===== src/rtl/digits_rom_arbiter.sv =====
// digits_rom_arbiter
//   Round-robin arbiter sharing one combinational 5x5 digit-bitmap ROM between
//   NREQ renderers. One lookup is accepted per clock; the ROM address is
//   registered, and the returned row bits are registered and routed back to the
//   winning requester with a one-hot valid pulse (2-edge latency).
//
// Ports
//   clk        in   system clock, rising edge
//   reset_n    in   synchronous active-low reset
//   req        in   [NREQ]     per-requester lookup request (level)
//   req_digit  in   [4*NREQ]   digit of requester i at [4i+3:4i]
//   req_yofs   in   [3*NREQ]   row of requester i at [3i+2:3i]
//   gnt        out  [NREQ]     one-hot combinational grant
//   rom_digit  out  [4]        registered ROM digit address
//   rom_yofs   out  [3]        registered ROM row address
//   rom_bits   in   [5]        combinational ROM row data
//   rsp_valid  out  [NREQ]     one-hot registered response pulse
//   rsp_bits   out  [5]        registered row bits
//   rsp_err    out             registered out-of-range flag
//
// Build option: define DIGITS_RANGE_CHECK_EN to flag lookups with digit > 9 or
// row > 4 (response bits forced to zero, rsp_err set). Without it rsp_err is 0.

module digits_rom_arbiter #(
  parameter int NREQ = 2
) (
  input  logic              clk,
  input  logic              reset_n,
  input  logic [NREQ-1:0]   req,
  input  logic [4*NREQ-1:0] req_digit,
  input  logic [3*NREQ-1:0] req_yofs,
  output logic [NREQ-1:0]   gnt,
  output logic [3:0]        rom_digit,
  output logic [2:0]        rom_yofs,
  input  logic [4:0]        rom_bits,
  output logic [NREQ-1:0]   rsp_valid,
  output logic [4:0]        rsp_bits,
  output logic              rsp_err
);

  localparam int IDXW = (NREQ > 1) ? $clog2(NREQ) : 1;

  logic [IDXW-1:0] last_gnt_q, last_gnt_d;
  logic [IDXW-1:0] tag_q, tag_d;
  logic            s1_valid_q, s1_valid_d;
  logic            s1_oor_q, s1_oor_d;
  logic [3:0]      rom_digit_q, rom_digit_d;
  logic [2:0]      rom_yofs_q, rom_yofs_d;
  logic [NREQ-1:0] rsp_valid_q, rsp_valid_d;
  logic [4:0]      rsp_bits_q, rsp_bits_d;
  logic            rsp_err_q, rsp_err_d;

  logic            win_found;
  logic [IDXW-1:0] win_idx;
  logic [IDXW:0]   cand;
  logic [3:0]      sel_digit;
  logic [2:0]      sel_yofs;
  logic            sel_oor;

  // Round-robin search: walk from last_gnt+1 around to last_gnt itself, so the
  // previous winner has lowest priority. cand is one bit wider so the sum can
  // be wrapped with a single conditional subtract.
  always_comb begin
    win_found = 1'b0;
    win_idx   = last_gnt_q;
    cand      = '0;
    for (int k = 1; k <= NREQ; k++) begin
      cand = {1'b0, last_gnt_q} + (IDXW+1)'(k);
      if (cand >= (IDXW+1)'(NREQ)) cand = cand - (IDXW+1)'(NREQ);
      if (!win_found && req[cand[IDXW-1:0]]) begin
        win_found = 1'b1;
        win_idx   = cand[IDXW-1:0];
      end
    end
    // No grant (and hence no acceptance) while reset is asserted.
    if (!reset_n) win_found = 1'b0;
  end

  assign gnt       = win_found ? (NREQ'(1) << win_idx) : '0;
  assign sel_digit = req_digit[{win_idx, 2'b00} +: 4];
  assign sel_yofs  = req_yofs[int'(win_idx) * 3 +: 3];

`ifdef DIGITS_RANGE_CHECK_EN
  assign sel_oor = (sel_digit > 4'd9) || (sel_yofs > 3'd4);
`else
  assign sel_oor = 1'b0;
`endif

  always_comb begin
    last_gnt_d  = last_gnt_q;
    tag_d       = tag_q;
    s1_valid_d  = win_found;
    s1_oor_d    = s1_oor_q;
    rom_digit_d = rom_digit_q;
    rom_yofs_d  = rom_yofs_q;
    rsp_valid_d = '0;
    rsp_bits_d  = rsp_bits_q;
    rsp_err_d   = rsp_err_q;

    if (win_found) begin
      last_gnt_d  = win_idx;
      tag_d       = win_idx;
      s1_oor_d    = sel_oor;
      rom_digit_d = sel_digit;
      rom_yofs_d  = sel_yofs;
    end

    // Stage 2: capture ROM data for the lookup addressed last cycle. An
    // out-of-range lookup still drives the ROM but returns zeros.
    if (s1_valid_q) begin
      rsp_valid_d = NREQ'(1) << tag_q;
      rsp_bits_d  = s1_oor_q ? 5'b00000 : rom_bits;
      rsp_err_d   = s1_oor_q;
    end
  end

  always_ff @(posedge clk) begin
    if (!reset_n) begin
      last_gnt_q  <= IDXW'(NREQ - 1);
      tag_q       <= '0;
      s1_valid_q  <= 1'b0;
      s1_oor_q    <= 1'b0;
      rom_digit_q <= '0;
      rom_yofs_q  <= '0;
      rsp_valid_q <= '0;
      rsp_bits_q  <= '0;
      rsp_err_q   <= 1'b0;
    end else begin
      last_gnt_q  <= last_gnt_d;
      tag_q       <= tag_d;
      s1_valid_q  <= s1_valid_d;
      s1_oor_q    <= s1_oor_d;
      rom_digit_q <= rom_digit_d;
      rom_yofs_q  <= rom_yofs_d;
      rsp_valid_q <= rsp_valid_d;
      rsp_bits_q  <= rsp_bits_d;
      rsp_err_q   <= rsp_err_d;
    end
  end

  assign rom_digit = rom_digit_q;
  assign rom_yofs  = rom_yofs_q;
  assign rsp_valid = rsp_valid_q;
  assign rsp_bits  = rsp_bits_q;
  assign rsp_err   = rsp_err_q;

endmodule


===== config.mk =====
export PLATFORM = ihp-sg13g2
export DESIGN_NAME = digits_rom_arbiter
export DESIGN_NICKNAME = d
export VERILOG_FILES = /design/src/rtl/digits_rom_arbiter.sv
export SDC_FILE = /design/constraint.sdc
export NUM_CORES = 1
export LEC_CHECK = 0
export ABC_AREA = 0
export BUFFER_PORTS_ARGS = -buffer_cell sg13g2_buf_2
export CAP_MARGIN = 20
export CORE_AREA = 22 22 85 88
export CTS_CLUSTER_DIAMETER = 150
export DETAILED_ROUTE_END_ITERATION = 8
export DIE_AREA = 0 0 107 110
export PLACE_DENSITY = 0.72
export SLEW_MARGIN = 20
export SYNTH_ARGS = -nofsm -noshare
export SYNTH_HDL_FRONTEND = slang
export SYNTH_SLANG_ARGS = --single-unit

===== constraint.sdc =====
create_clock -name clk -period 0.9 [get_ports clk]
set_input_delay 0.27 -clock clk [delete_from_list [all_inputs] [get_ports clk]]
set_output_delay 0.27 -clock clk [all_outputs]
set_load 0.02 [all_outputs]

==> results of run 1 <==
## registers in the layout (all words and copies together) (netlist names)
signal / cells
tag_q: 1
rsp_valid: 2
rom_yofs: 3
rom_digit: 4
s1_valid_q: 1
last_gnt_q: 1
rsp_bits: 5
## critical path, delay by kind of cell
family	cells	cell delay, ns
buffers and inverters	2	0.18
and+or+nand+nor	3	0.29
## per-layer routing
layer	vias up	global-route usage	wire, µm
Metal1	446	-	-
Metal2	376	0.1140	1832
Metal3	30	0.07803	1805
Metal4	0	0.001225	121
Metal5	-	0	0
## how the worst max path moves through the flow
stage / endpoint / slack (ns) / cells past startpoint
after CTS: gnt[0] / -0.10 / 3
after floorplan: gnt[0] / -0.04 / 4
after global routing: gnt[1] / -0.15 / 5
final: gnt[1] / -0.11 / 5
after global placement: gnt[1] / -0.07 / 5
after detailed placement: gnt[1] / -0.1 / 5
## through the flow
| stage | hold slack (ns) | instance area, µm² | setup WS [ns] |
|---|---|---|---|
| after global placement | 0.2635 | 2065 | -0.07012 |
| after detailed placement | 0.2706 | 2065 | -0.09675 |
| after floorplan | 0.2422 | 1653 | -0.03541 |
| after global routing | 0.2788 | 2210 | -0.1535 |
| final | 0.2751 | 2210 | -0.1069 |
| after CTS | 0.2579 | 2159 | -0.1029 |
## synth_stat cells, drive strengths merged
cell type	n	area [µm²]
o21ai	8	72.58
nor2b	2	18.14
nor2	4	32.66
a21oi	1	9.072
nor4	6	65.32
dfrbpq	17	832.8
a22oi	1	10.85
and4	1	14.52
nor3	7	63.50
a221oi	6	87.09
nand3b	1	12.70
nand2	4	36.29
or2	2	18.14
and2	6	54.43
and3	1	12.70
tielo	1	7.258
buf	7	67.13
inv	3	16.33
tiehi	1	7.258
mux2	5	90.72
## timing repair
| item | CTS | global route |
|---|---|---|
| pin swaps | 1 | 6 |
| setup buffers | 4 | 0 |
| cloned | 0 | 0 |
| setup endpoints to repair | 2 | 5 |
| resized for setup | 2 | 5 |
| hold buffers | 0 | 0 |
## logic make-up after synthesis
| group | Yosys count |
|---|---|
| compound gates | 16 |
| flops | 17 |
| mux | 5 |
| other cells | 2 |
| buf+inv | 10 |
| simple gates | 34 |
## final cells by class
type                            count  area share
Tie cell                           18     0.05911
Timing Repair Buffer               57      0.2463
Inverter                            3    0.007389
Sequential cell                    17      0.3777
Multi-Input combinational cell     55      0.2816
Clock inverter                      3    0.007389
Clock buffer                        5     0.02053
## power breakdown
group          total, µW  switching, µW  internal [µW]
Clock                290            169            120
Sequential          1100           22.4           1070
Combinational        252            128            124
==> out/qor.csv, run 1 <==
stage;metric;value;unit
global_route;grt_antenna_before_repair;0;
worst_hold_path;min_to;rom_yofs[2]$_SDFFE_PN0P_;
setup_path;path_class;input port to output port;
layout;regArea;834.6;µm²
timing;max_freq;0.9932;GHz
timing;fin_skew;0.004932;ns
layout;fill_cells;251;
worst_hold_path;min_path_cells;3;
layout;nets;180;
yosys;synthMuxAreaShare;0.05931;
layout;layout_common_cells;47 x buf_2, 17 x tiehi, 16 x dfrbpq_1;
outcome;violations;setup timing;
timing;setup_violations;2;
yosys;synth_comb_area_leader;simple AND/OR/NAND/NOR gates;
setup_path;crit_path_end_kind;output port;
floorplanning;num_rows;17;
yosys;synth_seq_area_share;0.5445;
outcome;status;finished with violations;
floorplanning;initial_core_util;0.3785;
power;power_leakage;0.1227;µW
power;vdd_drop_max;6.172;mV
worst_hold_path;hp-class;input port to flop;
layout;drive_above_1_share;0.3734;
yosys;ys_warn_count;1;
cts;clock_latency;0.19;ns
timing;maxSlewViolCount;0;
floorplanning;die_x;107;µm
yosys;synth_xor_xnor_area_share;0;
global_route;grt_pass1_vias;886;
floorplanning;die_y;110;µm
yosys;yosys.area_share.simple;0.2147;
setup_path;cp_common_cell;buf_2;
layout;multi_input_area;622.3;µm²
cts;cts_tree;built;
worst_hold_path;min_from;req_yofs[2];
global_route;grt_pass1_wl;5724;µm
layout;area_growth;44.48;%
cts;cts_root_buf;buf_2;
detailed_routing;routed_wl;3759;µm
timing;slew_headroom;0.9323;
floorplanning;die-area;0.01177;mm²
yosys;syn_inst;84;
setup_path;r2r-start;last_gnt_q$_SDFFE_PN1P_;
setup_path;path_cells;buf_2 -> or2_1 -> nand2_2 -> nor3_2 -> buf_2;
layout;utilization;0.5469;
setup_path;crit_required;0.63;ns
placement;dp_hpwl;3030;µm
setup_path;rrSetupSlack;0.04;ns
setup_path;cpMaxStageDelayCell;buf_2;
detailed_routing;drt-initial-drc-count;41;
placement;place_congestion;0.5626;
global_route;grt_max_degree;9;
timing;totalNegativeSetupSlack;-0.1897;ns
flow_run;drv_cap;0;
layout;final_common_cell;buf_2;
yosys;syn_avg_cell_area;18.21;µm²
setup_path;crit_arrival;0.74;ns
placement;dp.cells;146;
power;power.total;1638;µW
detailed_routing;viasPerCell;5.392;
detailed_routing;remaining_drc_errors;0;
floorplanning;taps;0;
cts;htreeDepth;2;
cts;clock-sinks;17;
yosys;ys_types;24;
placement;portBuffers;38;
timing;rsz0062_at_grt;true;
timing;tightest_slew;0.1698;ns
global_route;gr-total-overflow;0;
timing;period_share;1.119;
detailed_routing;firstDrtPassIters;4;
layout;antenna_cells;0;
cts;clockBufferDepth;2;
detailed_routing;wl_per_cell;23.79;µm
cts;clk_pin_slew_worst_paths;0.06;ns
cts;cts-buffers-inserted;5;
yosys;synth_seq_cells;17;
yosys;synth_compound_area_frac;0.1174;
setup_path;cp-start-kind;input port;
floorplanning;core;0.004041;mm²
setup_path;startpoint;req[1];
detailed_routing;vias;852;
layout;stdcell_count;158;
setup_path;critPathMaxFanout;3;
detailed_routing;ant_nets;0;
timing;hold_viol_final;0;
power;power.density;741.2;mW/mm²
setup_path;slowest_delay;0.12;ns
timing;fin_ws;-0.1069;ns
setup_path;rr_worst_depth;5;
timing;fanout_violations;0;
timing;min_period;1.007;ns
global_route;grt.total_usage;0.04735;
floorplanning;ioPinCount;40;
yosys;syn_area;0.001530;mm²
setup_path;rr_endpoint;rom_digit[1]$_SDFFE_PN0P_;
(Power assumes the default switching activity.)
==> run 2: changes to the inputs <==
--- a/config.mk
+++ b/config.mk
@@ -6,13 +6,14 @@
 export NUM_CORES = 1
 export LEC_CHECK = 0
 export ABC_AREA = 0
-export BUFFER_PORTS_ARGS = -buffer_cell sg13g2_buf_2
 export CAP_MARGIN = 20
 export CORE_AREA = 22 22 85 88
 export CTS_CLUSTER_DIAMETER = 150
 export DETAILED_ROUTE_END_ITERATION = 8
 export DIE_AREA = 0 0 107 110
-export PLACE_DENSITY = 0.72
+export DONT_BUFFER_PORTS = 1
+export PLACE_DENSITY = 0.6
+export RECOVER_POWER = 25
 export SLEW_MARGIN = 20
 export SYNTH_ARGS = -nofsm -noshare
 export SYNTH_HDL_FRONTEND = slang
==> run 2 against run 1 <==
Against the previous run: the run still ends with setup timing unresolved; non-clock buffer count down 50; worst setup slack better by 0.024 ns; clock skew up 0.0026 ns; routed wire length down 12%; die area unchanged; sequential cell count unchanged; clock power about the same; via count down 24%; critical path depth down 2; maximum frequency up 2.4%; clock-buffer cell count unchanged; critical endpoint is now gnt[0].
==> out/qor.csv, run 2 (synthesized netlist as in run 1, its figures left out) <==
stage;metric;value;unit
power;power.density;894.2;mW/mm²
global_route;grt_util_metal2;0.09763;
global_route;grt_antenna_before_repair;0;
placement;post-place-ws;0.005560;ns
layout;antenna_cells;0;
global_route;grt.total_usage;0.04106;
setup_path;crit_arrival;0.71;ns
layout;multi_input_area;611.5;µm²
outcome;status;finished with violations;
setup_path;crit_path_end_kind;output port;
detailed_routing;wl_per_cell;30.63;µm
cts;clock-sinks;17;
detailed_routing;firstDrtPassIters;4;
floorplanning;core;0.004041;mm²
timing;maxSlewViolCount;0;
timing;min_period;0.9832;ns
placement;portBuffers;0;
detailed_routing;drt-initial-drc-count;50;
detailed_routing;ant_nets;0;
placement;place_congestion;0.5262;
global_route;grt_max_degree;18;
power;power_leakage;0.1496;µW
layout;largest_reg_flops;5;
cts;htreeDepth;2;
cts;clock_latency;0.19;ns
power;power.total;1541;µW
layout;layout_common_cells;17 x tiehi, 16 x dfrbpq_1, 8 x o21ai_1;
global_route;gr-total-overflow;0;
timing;hold_viol_final;0;
layout;drive_above_1_share;0.1204;
timing;fin_skew;0.007542;ns
cts;clk_pin_slew_worst_paths;0.06;ns
global_route;gr-usage-metal4;0;
floorplanning;taps;0;
layout;fill_cells;255;
global_route;use_metal3;0.06943;
cts;cts-buffers-inserted;5;
detailed_routing;routed_wl;3308;µm
cts;clockBufferDepth;2;
timing;max_freq;1.017;GHz
global_route;grt_pass1_vias;658;
floorplanning;num_rows;17;
floorplanning;die-area;0.01177;mm²
floorplanning;die_x;107;µm
detailed_routing;vias;645;
timing;rsz0062_at_grt;true;
timing;setup_violations;2;
cts;cts_tree;built;
layout;regArea;834.6;µm²
setup_path;path_class;flop to output port;
floorplanning;ioPinCount;40;
layout;stdcell_count;108;
floorplanning;initial_core_util;0.3785;
setup_path;cp-start-kind;flop;
timing;fanout_violations;0;
worst_hold_path;hp-class;input port to flop;
flow_run;drv_cap;0;
floorplanning;die_y;110;µm
timing;tightest_slew;0.2658;ns
timing;slew_headroom;0.8940;
detailed_routing;viasPerCell;5.972;
global_route;grt_pass1_wl;4888;µm
global_route;grt_busiest_layer;Metal2;
placement;dp_hpwl;2548;µm
timing;hold_ws;0.1397;ns
timing;period_share;1.092;
setup_path;critPathMaxFanout;5;
setup_path;rrSetupSlack;0.06;ns
power;vdd_drop_max;2.240;mV
setup_path;crit_required;0.63;ns
layout;nets;130;
timing;totalNegativeSetupSlack;-0.1290;ns
placement;dp.cells;98;
timing;fin_ws;-0.08316;ns
cts;cts_root_buf;buf_2;
layout;final_common_cell;tiehi;
layout;area_growth;12.69;%
outcome;violations;setup timing;
detailed_routing;remaining_drc_errors;0;
run 2: routing by layer:
layer   vias to the layer above  wire length (µm)
Metal1                      343                 -
Metal2                      292              1656
Metal3                       10              1617
Metal4                        0                34
Metal5                        -                 0
run 2: where the power goes:
part	internal (µW)	total (µW)	switching (µW)
clock network	120	291	171
logic	57.0	123	66.1
registers	1070	1130	52.7
run 2: cell type report:
cell class / count / area share
Sequential cell: 17 / 0.4842
Multi-Input combinational cell: 55 / 0.3547
Tie cell: 18 / 0.07579
Timing Repair Buffer: 7 / 0.04000
Clock buffer: 5 / 0.02632
Clock inverter: 3 / 0.009474
Inverter: 3 / 0.009474
run 2: repair_timing:
| action | 4_1_cts | 5_1_grt |
|---|---|---|
| hold buffers | 0 | 0 |
| resized for setup | 3 | 0 |
| pin swaps | 4 | 6 |
| endpoints found under the setup margin | 2 | 8 |
| hold endpoints to repair | 0 | 0 |
| setup buffers | 2 | 2 |
run 2: worst paths after layout:
kind,startpoint,to,cells after the start
hold reg to reg,tag_q$_SDFFE_PN0P_,rsp_valid[0]$_SDFF_PN0_,1
setup / recovery,last_gnt_q$_SDFFE_PN1P_,gnt[0],3
setup reg to reg,last_gnt_q$_SDFFE_PN1P_,rom_yofs[2]$_SDFFE_PN0P_,4
hold / removal,reset_n,last_gnt_q$_SDFFE_PN1P_,1
run 2: worst max-delay path, stage by stage (launching register included):
cell      delay [ns]
dfrbpq_2        0.22
or2_1           0.13
a21oi_2         0.08
buf_8           0.09
run 2: stage by stage:
step                      utilization  area, µm²
after floorplan                     -       1653
after global placement         0.4032       1629
after detailed placement       0.4032       1629
after CTS                      0.4275       1727
after global routing           0.4266       1724
final                          0.4266       1724
==> run 3: changes to the inputs <==
--- a/config.mk
+++ b/config.mk
@@ -12,7 +12,7 @@
 export DETAILED_ROUTE_END_ITERATION = 8
 export DIE_AREA = 0 0 107 110
 export DONT_BUFFER_PORTS = 1
-export PLACE_DENSITY = 0.6
+export PLACE_DENSITY = 0.61
 export RECOVER_POWER = 25
 export SLEW_MARGIN = 20
 export SYNTH_ARGS = -nofsm -noshare
==> constraint.sdc (replaced) <==
create_clock -name clk -period 1.2 [get_ports clk]
set_input_delay 0.36 -clock clk [delete_from_list [all_inputs] [get_ports clk]]
set_output_delay 0.36 -clock clk [all_outputs]
set_load 0.02 [all_outputs]
==> run 3 against run 2 <==
Against the previous run: the flow now finishes without violations; hold slack improved by 0.11 ns; critical path type is now input port to output port; sequential power decreased by 25%; clock skew decreased by 0.0038 ns; design area decreased by 1.8%; cell count unchanged; power decreased by 25%; sequential cell count unchanged; register-to-register slack improved by 0.30 ns; first-iteration DRC count decreased by 28%; sequential share of layout area increased by 0.88 points; largest power group unchanged; largest cell class unchanged; highest routed layer unchanged; combinational power decreased by 31%.
==> out/qor.csv, run 3 (synthesized netlist as in run 1, its figures left out) <==
stage;metric;value;unit
layout;antenna_cells;0;
global_route;grt.total_usage;0.03963;
setup_path;crit_arrival;0.76;ns
cts;clockBufferDepth;2;
floorplanning;die_x;107;µm
floorplanning;taps;0;
detailed_routing;viasPerCell;5.907;
setup_path;critPathMaxFanout;7;
cts;clk_pin_slew_worst_paths;0.06;ns
global_route;grt_util_metal2;0.08578;
detailed_routing;ant_nets;0;
detailed_routing;firstDrtPassIters;4;
detailed_routing;vias;638;
floorplanning;die_y;110;µm
floorplanning;initial_core_util;0.3785;
timing;max_freq;0.8950;GHz
layout;layout_common_cells;17 x tiehi, 16 x dfrbpq_1, 8 x o21ai_1;
detailed_routing;remaining_drc_errors;0;
cts;htreeDepth;2;
timing;tightest_slew;0.2477;ns
power;vdd_drop_max;2.171;mV
placement;portBuffers;0;
setup_path;path_class;input port to output port;
floorplanning;die-area;0.01177;mm²
placement;place_congestion;0.5454;
timing;rsz0062_at_grt;false;
cts;cts_tree;built;
layout;largest_reg_flops;5;
setup_path;cpMaxStageDelayCell;nor3_1;
layout;nets;130;
timing;totalNegativeSetupSlack;0;ns
timing;maxSlewViolCount;0;
outcome;status;complete, no violations;
cts;cts_root_buf;buf_2;
global_route;grt_antenna_before_repair;0;
timing;hold_viol_final;0;
global_route;gr-total-overflow;0;
timing;fin_ws;0.08268;ns
global_route;use_metal3;0.07357;
setup_path;cp-start-kind;input port;
timing;period_share;0.9311;
timing;min_period;1.117;ns
detailed_routing;drt-initial-drc-count;36;
placement;post-place-ws;0.1140;ns
detailed_routing;routed_wl;3119;µm
floorplanning;ioPinCount;40;
cts;cts-buffers-inserted;5;
global_route;gr-usage-metal4;0;
timing;hold_ws;0.2451;ns
power;power.density;679.8;mW/mm²
setup_path;path_cells;or2_1 -> nand2_1 -> nor3_1 -> buf_2;
cts;clock_latency;0.19;ns
timing;setup_violations;0;
timing;fin_skew;0.003716;ns
layout;utilization;0.4189;
cts;hold_buffers;0;
setup_path;crit_path_end_kind;output port;
power;power_leakage;0.1503;µW
timing;fanout_violations;0;
setup_path;slowest_delay;0.12;ns
flow_run;drv_cap;0;
cts;clock-sinks;17;
floorplanning;core;0.004041;mm²
worst_hold_path;hp-class;input port to flop;
layout;final_common_cell;tiehi;
floorplanning;num_rows;17;
layout;area_growth;10.68;%
global_route;grt_pass1_wl;4708;µm
layout;drive_above_1_share;0.09259;
global_route;grt_pass1_vias;654;
setup_path;crit_required;0.84;ns
global_route;grt_busiest_layer;Metal2;
detailed_routing;wl_per_cell;28.88;µm
global_route;grt_max_degree;18;
timing;slew_headroom;0.9012;
==> run 3: cell count changes in the layout (fill, tap and decap cells not counted) <==
cell     change
buf_8        -1
nand2_1      +1
nand2_2      -1
nor3_1       +1
nor3_2       -1
buf_2        +1
a21oi_2      -1
a21oi_1      +1
==> run 3: cell type report <==
cell class	count	area [µm²]
Sequential cell	17	834.6
Inverter	3	16.33
Fill cell	262	2348
Multi-Input combinational cell	55	595.1
Clock inverter	3	16.33
Clock buffer	5	45.36
Timing Repair Buffer	7	54.43
Tie cell	18	130.6
==> run 3: critical path: cells and delay by family <==
family,cells,cell delay [ns]
buf+inv,1,0.12
simple gates,3,0.27
==> run 3: metrics by stage <==
stage	power, µW	area [µm²]	std cells
after floorplan	924.6	1646	100
after global placement	940.2	1633	100
after detailed placement	941.7	1633	100
after CTS	1165	1695	108
after global routing	1210	1693	108
final	1151	1693	108
==> run 3: repair_timing <==
item | CTS | global route
endpoints found under the setup margin | 0 | 1
setup buffers | 0 | 0
resized for setup | 0 | 1
==> run 3: final timing paths <==
path                            cells after the start  slack (ns)               startpoint                       end
worst min register to register                      1        0.28       tag_q$_SDFFE_PN0P_   rsp_valid[0]$_SDFF_PN0_
worst max register to register                      4        0.36  last_gnt_q$_SDFFE_PN1P_  rom_yofs[0]$_SDFFE_PN0P_
worst min-delay path                                1        0.25                  reset_n   last_gnt_q$_SDFFE_PN1P_
worst max-delay path                                4        0.08                   req[1]                    gnt[1]
==> run 3: power by group <==
part	switching, µW	internal (µW)
clock network	130	90.2
registers	39.9	806
logic	45.6	39.1
total	216	935
==> run 3: per-layer routing <==
| metal | up-vias | share of wire | wire [µm] |
|---|---|---|---|
| Metal3 | 3 | 0.54 | 1687 |
| Metal1 | 345 | - | - |
| Metal4 | 0 | 0.0071 | 22 |
| Metal5 | - | 0 | 0 |
| Metal2 | 290 | 0.45 | 1409 |
